===== config.mk =====
export PLATFORM = ihp-sg13g2
export DESIGN_NAME = mips_cpu_divider
export DESIGN_NICKNAME = d
export VERILOG_FILES = /design/src/rtl/mips_cpu_pkg.sv /design/src/rtl/mips_cpu_div_step.sv /design/src/rtl/mips_cpu_divider.sv
export SDC_FILE = /design/constraint.sdc
export NUM_CORES = 1
export LEC_CHECK = 0
export BUFFER_PORTS_ARGS = -buffer_cell sg13g2_buf_2
export CAP_MARGIN = 20
export CORE_MARGIN = 24
export CORE_UTILIZATION = 65
export CTS_CLUSTER_DIAMETER = 30
export CTS_CLUSTER_SIZE = 7
export DETAILED_ROUTE_END_ITERATION = 8
export HOLD_SLACK_MARGIN = 0.02
export PLACE_DENSITY = 0.86
export SETUP_SLACK_MARGIN = 0.02
export SLEW_MARGIN = 20
export SYNTH_ARGS = -nofsm -noshare
export SYNTH_HDL_FRONTEND = slang
export SYNTH_SLANG_ARGS = --single-unit

===== constraint.sdc =====
create_clock -name i_clk -period 6.1 [get_ports i_clk]
set_clock_uncertainty 0.2 [all_clocks]
set_input_delay 1.22 -clock i_clk [delete_from_list [all_inputs] [get_ports i_clk]]
set_output_delay 1.22 -clock i_clk [all_outputs]
set_load 0.05 [all_outputs]

===== src/rtl/mips_cpu_pkg.sv =====
// Shared types and constants for the MIPS CPU divider slice.
package mips_cpu_pkg;

   localparam int unsigned DIV_WIDTH = 32;

   typedef enum logic [2:0] {
      StIdle,
      StPrep,
      StIter,
      StFix,
      StDone
   } div_state_t;

endpackage


===== src/rtl/mips_cpu_div_step.sv =====
// One restoring shift-subtract step: shifts {rem,quo} left by one and
// subtracts the divisor from the partial remainder when it fits.
module mips_cpu_div_step #(
   parameter int unsigned WIDTH = 32
) (
   input  logic [WIDTH-1:0] i_rem,
   input  logic [WIDTH-1:0] i_quo,
   input  logic [WIDTH-1:0] i_divisor,
   output logic [WIDTH-1:0] o_rem,
   output logic [WIDTH-1:0] o_quo
);

   logic [WIDTH:0]   w_shift;
   logic             w_ge;
   logic [WIDTH-1:0] w_diff;

   // Shifted remainder needs one extra bit before the compare.
   assign w_shift = {i_rem, i_quo[WIDTH-1]};
   assign w_ge    = (w_shift >= {1'b0, i_divisor});
   assign w_diff  = w_shift[WIDTH-1:0] - i_divisor;

   assign o_rem = w_ge ? w_diff : w_shift[WIDTH-1:0];
   assign o_quo = {i_quo[WIDTH-2:0], w_ge};

endmodule


===== src/rtl/mips_cpu_divider.sv =====
// Multi-cycle restoring divider for DIV/DIVU feeding Hi/Lo.
// Define DIV_FAST_ZERO_EN to short-circuit a zero divisor straight from PREP to DONE.
module mips_cpu_divider
   import mips_cpu_pkg::*;
#(
   parameter int unsigned WIDTH = DIV_WIDTH
) (
   input  logic             i_clk,
   input  logic             i_rst_n,
   input  logic             i_start,
   input  logic             i_is_signed,
   input  logic             i_flush,
   input  logic [WIDTH-1:0] i_dividend,
   input  logic [WIDTH-1:0] i_divisor,
   output logic             o_busy,
   output logic             o_done,
   output logic [WIDTH-1:0] o_quotient,
   output logic [WIDTH-1:0] o_remainder
);

   localparam int unsigned CNT_W = $clog2(WIDTH + 1);

   div_state_t       r_state;
   logic [CNT_W-1:0] r_count;
   logic             r_signed;
   logic [WIDTH-1:0] r_a;
   logic [WIDTH-1:0] r_b;
   logic [WIDTH-1:0] r_div;
   logic [WIDTH-1:0] r_rem;
   logic [WIDTH-1:0] r_quo;
   logic             r_neg_q;
   logic             r_neg_r;
   logic             r_div_zero;
   logic             r_busy;
   logic             r_done;
   logic [WIDTH-1:0] r_quotient;
   logic [WIDTH-1:0] r_remainder;

   logic [WIDTH-1:0] w_rem_step;
   logic [WIDTH-1:0] w_quo_step;
   logic [WIDTH-1:0] w_fix_q;
   logic [WIDTH-1:0] w_fix_r;
   logic             w_last;

   function automatic logic [WIDTH-1:0] f_abs(input logic [WIDTH-1:0] v, input logic s);
      return (s && v[WIDTH-1]) ? (~v + 1'b1) : v;
   endfunction

   mips_cpu_div_step #(
      .WIDTH (WIDTH)
   ) u_step (
      .i_rem     (r_rem),
      .i_quo     (r_quo),
      .i_divisor (r_div),
      .o_rem     (w_rem_step),
      .o_quo     (w_quo_step)
   );

   assign w_last = (r_count == CNT_W'(WIDTH - 1));

   // A zero divisor always reports all-ones / raw dividend, whatever ITER produced.
   assign w_fix_q = r_div_zero ? '1  : (r_neg_q ? (~r_quo + 1'b1) : r_quo);
   assign w_fix_r = r_div_zero ? r_a : (r_neg_r ? (~r_rem + 1'b1) : r_rem);

   always_ff @(posedge i_clk or negedge i_rst_n) begin
      if (!i_rst_n) begin
         r_state     <= StIdle;
         r_count     <= '0;
         r_signed    <= 1'b0;
         r_a         <= '0;
         r_b         <= '0;
         r_div       <= '0;
         r_rem       <= '0;
         r_quo       <= '0;
         r_neg_q     <= 1'b0;
         r_neg_r     <= 1'b0;
         r_div_zero  <= 1'b0;
         r_busy      <= 1'b0;
         r_done      <= 1'b0;
         r_quotient  <= '0;
         r_remainder <= '0;
      end else begin
         unique case (r_state)
            StIdle: begin
               r_done <= 1'b0;
               // A simultaneous flush squashes the request.
               if (i_start && !i_flush) begin
                  r_a      <= i_dividend;
                  r_b      <= i_divisor;
                  r_signed <= i_is_signed;
                  r_busy   <= 1'b1;
                  r_state  <= StPrep;
               end
            end
            StPrep: begin
               if (i_flush) begin
                  r_busy  <= 1'b0;
                  r_state <= StIdle;
               end else begin
                  r_div_zero <= (r_b == '0);
                  r_neg_q    <= r_signed && (r_a[WIDTH-1] ^ r_b[WIDTH-1]);
                  r_neg_r    <= r_signed && r_a[WIDTH-1];
`ifdef DIV_FAST_ZERO_EN
                  if (r_b == '0) begin
                     r_quotient  <= '1;
                     r_remainder <= r_a;
                     r_busy      <= 1'b0;
                     r_done      <= 1'b1;
                     r_state     <= StDone;
                  end else begin
                     r_quo   <= f_abs(r_a, r_signed);
                     r_div   <= f_abs(r_b, r_signed);
                     r_rem   <= '0;
                     r_count <= '0;
                     r_state <= StIter;
                  end
`else
                  r_quo   <= f_abs(r_a, r_signed);
                  r_div   <= f_abs(r_b, r_signed);
                  r_rem   <= '0;
                  r_count <= '0;
                  r_state <= StIter;
`endif
               end
            end
            StIter: begin
               if (i_flush) begin
                  r_busy  <= 1'b0;
                  r_state <= StIdle;
               end else begin
                  r_rem   <= w_rem_step;
                  r_quo   <= w_quo_step;
                  r_count <= r_count + 1'b1;
                  if (w_last) begin
                     r_state <= StFix;
                  end
               end
            end
            StFix: begin
               if (i_flush) begin
                  r_busy  <= 1'b0;
                  r_state <= StIdle;
               end else begin
                  r_quotient  <= w_fix_q;
                  r_remainder <= w_fix_r;
                  r_busy      <= 1'b0;
                  r_done      <= 1'b1;
                  r_state     <= StDone;
               end
            end
            StDone: begin
               // start and flush are both ignored here.
               r_done  <= 1'b0;
               r_state <= StIdle;
            end
            default: begin
               r_busy  <= 1'b0;
               r_done  <= 1'b0;
               r_state <= StIdle;
            end
         endcase
      end
   end

   assign o_busy      = r_busy;
   assign o_done      = r_done;
   assign o_quotient  = r_quotient;
   assign o_remainder = r_remainder;

endmodule


==> flow_summary.yaml, run 1 <==
clock_tree:
  cts_tree: "done"
  clkLatencyLatePin_ps: 390
  cts_buffers: 74
  cts_buffer_depth: 3
  cts.sinks: 239
  cts_root_buffer: "buf_8"
  ctsResizeCount: 0
  cts_setup_buffers: 0
  htreeDepth: 4
  path_clk_slew_ps: 20
  postCtsHoldBufs: 0
grt:
  gr-total-overflow: 0
  metal2_usage_pct: 32.25
  grt_pass1_wl_um: 92070
  busiest_layer: "Metal2"
  grt_use_metal4_pct: 0.8536
  grt_max_degree: 17
  track_usage_pct: 12.44
  antenna_found_initial: 0
  grt_pass1_vias: 12971
  use_metal3_pct: 18.26
yosys:
  yosysSeqAreaShare_pct: 43.45
  synth_seq_cells: 239
  synth_area_leaders: "dfrbpq_1 43%, o21ai_1 7.1%, xnor2_1 6.0%"
  synth.top_cell.area_share_pct: 43.45
  syn_avg_cell_area_um2: 14.91
  synth_cells: 1808
  synth_nets: 1877
  ys.flop_type: "dfrbpq_1"
  netlist_area_um2: 26950
  yosys.area.top_type: "dfrbpq_1"
  synth.distinct_cells: 35
  yosys_warnings: 1
setup_path:
  startpoint_type: "register"
  critPathRequiredTime_ps: 6160
  crit_fanout: 8
  arrival_ps: 3160
  worst-setup-path-type: "register to register"
  crit_path_end_kind: "register"
sta:
  fmax_mhz: 322.1
  holdWs_ps: 79.78
  worst_slew_pin_slew_ps: 406.8
  hold_violations: 0
  fin_crit_sh_pct: 50.90
  drv_slew: 0
  rsz0062_at_grt: "no"
  relSlewSlack_pct: 83.78
  drv_fanout: 1
  tns_ps: 0
  setup_viol: 0
  fin_crit_ps: 3105
route:
  drc: 0
  dr.pass1.iters: 5
  drtIter0Drc: 1071
  routed-wl-metal3_um: 25360
  ant_nets: 0
  vias: 13491
  metal4WireLength_um: 4676
  viasPerCell: 6.848
  wirelength_um: 59900
  wl_per_cell_um: 30.41
  wl_metal2_um: 29810
floorplanning:
  die_w_um: 251.6
  dieArea_um2: 63310
  core_area_um2: 40770
  rows: 53
  nWellTaps: 0
  fp.dieH_um: 251.6
  initial_core_util_pct: 66.10
  io_pins: 135
power:
  ir_drop_uv: 5221
  p_leak_nw: 873.5
  power.density_nw_per_um2: 286.1
  p_total_mw: 9.019
flow_run:
  cap_violations: 0
cells_and_area:
  nets: 1997
  final_cell_mix: "239 x dfrbpq_1, 212 x o21ai_1, 189 x nand2_1"
  drive_above_1_share_pct: 13.15
  area_growth_pct: 17.00
  n_antenna_cell: 0
  mostFrequentLayoutCell: "dfrbpq_1"
worst_hold_path:
  hold_path.class: "register to register"
run_status:
  status: "finished, violations left"
  violations: "max-fanout violations"
place:
  place.gp.congestion: 0.5088
  port_buffers: 134
  dp_hpwl_um: 42060
==> flip-flops by register name, summed over array words and instances (netlist names), 3 cells and up <==
register and count:
r_quo 32, r_b 32, r_a 32, r_count 6, r_state 3, o_remainder 32
o_quotient 32, r_rem 32, r_div 32
==> final timing paths <==
kind / start / end / slack (ps) / cells after the start
min in group asynchronous: i_rst_n / r_a[26]$_DFFE_PN0P_ / 880 / 1
max in group asynchronous: i_rst_n / o_remainder[6]$_DFFE_PN0P_ / 3330 / 7
worst min register to register: r_div[10]$_DFFE_PN0P_ / r_div[10]$_DFFE_PN0P_ / 80 / 2
worst max-delay path: r_quo[31]$_DFFE_PN0P_ / r_rem[8]$_DFFE_PN0P_ / 3000 / 14
worst max register to register: r_quo[31]$_DFFE_PN0P_ / r_rem[8]$_DFFE_PN0P_ / 3000 / 14
worst min-delay path: r_div[10]$_DFFE_PN0P_ / r_div[10]$_DFFE_PN0P_ / 80 / 2
==> logic make-up (layout without fill, tap and decap cells) <==
group,count (synthesis),after routing,share of synthesized area [%]
muxes,68,68,4.578
buffers and inverters,341,503,8.935
and+or+nand+nor,592,592,19.40
xor gates and xnor gates,179,179,9.642
AOI/OAI and AO/OA,389,389,13.99
DFF,239,239,43.45
==> stage by stage <==
stage	setup WS, ps	area [µm²]	utilization (%)	instances
finish	2995	31530	77.33	1970
detailed placement	2977	27400	67.20	1852
floorplan	3519	26950	-	1808
global route	2747	31530	77.33	1970
global placement	3032	27400	67.20	1852
CTS	3052	31530	77.33	1970
==> worst max-delay path, cell delays in order (launching register included) <==
cell and delay, ps:
dfrbpq_1 240, nor2b_1 240, a221oi_1 150, a221oi_1 370, nor3_2 160, o21ai_1 230
a21oi_1 180, a21o_1 160, a22oi_1 190, buf_1 190, buf_1 190, buf_1 190
nor3_1 90, xnor2_1 100, o21ai_1 80
==> layer usage <==
metal,part of all wire (%),vias up
Metal4,7.8,12
Metal3,42,751
Metal5,0.11,-
Metal1,-,6448
Metal2,50,6280
==> power breakdown <==
part	internal, mW	switching (mW)
registers	2.87	0.456
clock network	2.07	0.727
logic	1.11	1.79
==> synth_stat cells (26+ instances only) <==
cell type,instances
xnor2_1,112
nand2_1,189
nor2b_1,41
nor3_1,56
dfrbpq_1,239
nand2b_1,42
a21oi_1,101
a22oi_1,36
nor2_1,117
mux2_1,68
inv_1,98
nand3_1,26
xor2_1,67
buf_1,215
o21ai_1,212
==> final cells by class <==
cell class | count | area [µm²]
inverters | 98 | 533.4
repair buffers | 287 | 2326
fillers | 1500 | 9243
multi-input cells | 1228 | 12830
clock buffers | 91 | 3932
flip-flops and latches | 239 | 11710
clock inverters | 27 | 197.8
Power figures use the tool's default switching activity.
==> run 2: changes to the inputs <==
--- a/config.mk
+++ b/config.mk
@@ -5,15 +5,16 @@
 export SDC_FILE = /design/constraint.sdc
 export NUM_CORES = 1
 export LEC_CHECK = 0
+export ABC_AREA = 1
 export BUFFER_PORTS_ARGS = -buffer_cell sg13g2_buf_2
 export CAP_MARGIN = 20
 export CORE_MARGIN = 24
-export CORE_UTILIZATION = 65
+export CORE_UTILIZATION = 60
 export CTS_CLUSTER_DIAMETER = 30
 export CTS_CLUSTER_SIZE = 7
 export DETAILED_ROUTE_END_ITERATION = 8
 export HOLD_SLACK_MARGIN = 0.02
-export PLACE_DENSITY = 0.86
+export PLACE_DENSITY = 0.8
 export SETUP_SLACK_MARGIN = 0.02
 export SLEW_MARGIN = 20
 export SYNTH_ARGS = -nofsm -noshare
==> constraint.sdc (replaced) <==
create_clock -name i_clk -period 3.2 [get_ports i_clk]
set_clock_uncertainty 0.2 [all_clocks]
set_input_delay 0.64 -clock i_clk [delete_from_list [all_inputs] [get_ports i_clk]]
set_output_delay 0.64 -clock i_clk [all_outputs]
set_load 0.05 [all_outputs]
==> flow_summary.yaml, run 2 <==
sta:
  tns_ps: -1783
  hold_violations: 0
  holdWs_ps: 93.60
  worst_slew_pin_slew_ps: 510.1
  fin_ws_ps: -339.1
  rsz0062_at_grt: "yes"
  fmax_mhz: 282.6
  drv_slew: 0
  setup_viol: 11
  fin_crit_sh_pct: 110.6
  fin_crit_ps: 3539
  relSlewSlack_pct: 79.65
  drv_fanout: 0
floorplanning:
  fp.dieH_um: 254.4
  nWellTaps: 0
  die_w_um: 254.4
  core_area_um2: 41250
  io_pins: 135
  initial_core_util_pct: 61.95
  dieArea_um2: 64710
  rows: 53
yosys:
  synth_area_leaders: "dfrbpq_1 46%, a21oi_1 8.2%, nor2_1 6.6%"
  synth_top_cells_by_count: "239 x dfrbpq_1, 231 x a21oi_1, 231 x nor2_1"
  netlist_area_um2: 25560
  yosys-mux-area-fraction_pct: 1.846
  yosysMostFrequentCell: "dfrbpq_1"
  synth_xor_area_share_pct: 6.134
  yosysSeqAreaShare_pct: 45.81
  synth_compound_area_share_pct: 16.20
  yosys_warnings: 1
  synth.distinct_cells: 35
  ys.flop_type: "dfrbpq_1"
  synth_nets: 1825
  yosys.area.top_type: "dfrbpq_1"
  synth_seq_cells: 239
  synth_simple_gate_area_share_pct: 20.01
  synth.top_cell.area_share_pct: 45.81
  synth_comb_area_leader: "simple AND/OR/NAND/NOR gates"
  syn_avg_cell_area_um2: 14.55
  synth_cells: 1756
route:
  viasPerCell: 6.032
  dr.pass1.iters: 4
  drc: 0
  drtIter0Drc: 891
  wl_per_cell_um: 24.61
  vias: 13349
  ant_nets: 0
  wirelength_um: 54470
setup_path:
  critPathLaunch: "r_rem[1]$_DFFE_PN0P_"
  crit_top_cell: "nor2_2"
  cp_slowest_cell: "dfrbpq_2"
  crit_path_end_kind: "register"
  startpoint_type: "register"
  arrival_ps: 3530
  reg2reg_slack_ps: -340
  r2r_start: "r_rem[1]$_DFFE_PN0P_"
  crit_fanout: 3
  worst-setup-path-type: "register to register"
  max_stage_delay_ps: 200
  critPathRequiredTime_ps: 3200
grt:
  grt_max_degree: 9
  metal2_usage_pct: 26.98
  gr-total-overflow: 0
  grt_pass1_vias: 12556
  track_usage_pct: 10.55
  grt_use_metal4_pct: 0.8541
  busiest_layer: "Metal2"
  use_metal3_pct: 15.60
  grt_pass1_wl_um: 82550
  antenna_found_initial: 0
cells_and_area:
  fin_util_pct: 77.44
  drive_above_1_share_pct: 21.37
  seqCellArea_um2: 11720
  mostFrequentLayoutCell: "buf_1"
  area_growth_pct: 25.00
  n_antenna_cell: 0
  final_cell_mix: "283 x buf_1, 232 x dfrbpq_1, 217 x nor2_1"
  nets: 2240
  fillers: 1551
  multiInputGateArea_um2: 11670
power:
  ir_drop_uv: 12520
  power.density_nw_per_um2: 538.8
  p_leak_nw: 877.5
  p_total_mw: 17.21
clock_tree:
  cts_buffer_depth: 3
  cts.sinks: 239
  clkLatencyLatePin_ps: 330
  cts_buffers: 65
  cts_tree: "done"
  path_clk_slew_ps: 30
  cts_root_buffer: "buf_8"
  htreeDepth: 3
  postCtsHoldBufs: 0
worst_hold_path:
  min-delay-start: "o_done$_DFFE_PN0P_"
  hold_path.class: "register to register"
run_status:
  violations: "negative setup slack"
  status: "finished, violations left"
flow_run:
  cap_violations: 0
place:
  dp_hpwl_um: 38030
  port_buffers: 134
  place.gp.congestion: 0.5297
[run 2: cell count changes in the layout (fill, tap and decap cells not counted), moves of 34 or more]
cell and change:
a21oi_1 +93, a21oi_2 +39, buf_1 +130, inv_1 +72, inv_2 +40, mux2_1 -42
nand2_2 +49, nand3_1 +34, nor2_1 +100, nor2_2 +51, nor3_1 -49, o21ai_1 -57
xor2_1 -56
[run 2: metrics by stage]
stage	area, µm²	cells	setup slack [ps]
6_report	31950	2213	-339.1
5_1_grt	31950	2213	-553.0
4_1_cts	30860	2147	-12.19
3_5_place_dp	26760	1957	-93.22
3_3_place_gp	26760	1957	102.9
2_1_floorplan	25560	1756	308.0
[run 2: layout make-up]
cell class                 count  area share, %
clock buffer                  81          10.14
inverter                     221          4.197
sequential                   239          36.69
multi-input combinational   1201          36.53
clock inverter                28         0.6588
timing repair buffer         443          11.78
[run 2: logic make-up (layout without fill, tap and decap cells)]
logic type / after synthesis / in the layout
AOI/OAI and AO/OA: 441 / 441
DFF: 239 / 239
and+or+nand+nor: 626 / 626
xor gates and xnor gates: 108 / 108
muxes: 26 / 26
buffers and inverters: 316 / 773
[run 2: worst paths after layout]
kind	to	cells after the start
min in group asynchronous	o_remainder[18]$_DFFE_PN0P_	2
setup / recovery	o_remainder[31]$_DFFE_PN0P_	41
hold / removal	o_done$_DFFE_PN0P_	2
setup reg to reg	o_remainder[31]$_DFFE_PN0P_	41
max in group asynchronous	o_remainder[8]$_DFFE_PN0P_	5
hold reg to reg	o_done$_DFFE_PN0P_	2
[run 2: power breakdown]
part	switching [mW]	internal, mW	total [mW]
sequential	0.834	5.95	6.78
clock	1.22	3.25	4.46
combinational	3.69	2.28	5.97
[run 2: timing repair]
| action | 4_1_cts | 5_1_grt |
|---|---|---|
| resized for setup | 7 | 133 |
| pin swaps | 10 | 78 |
| setup endpoints to repair | 37 | 66 |
| setup buffers | 81 | 86 |
[run 2: critical path, delay by kind of cell (launching register included)]
family                    cells  cell delay, ps
AOI/OAI and AO/OA             2             220
DFF                           1             200
and+or+nand+nor              26            2090
xor gates and xnor gates      1             120
buffers and inverters        12             570
[run 2: metal layers]
layer   part of all wire (%)  vias up  wire length [µm]
Metal5                  0.14        -                74
Metal3                    41      571             22090
Metal2                    52     6029             28230
Metal1                     -     6743                 -
Metal4                   7.5        6              4070
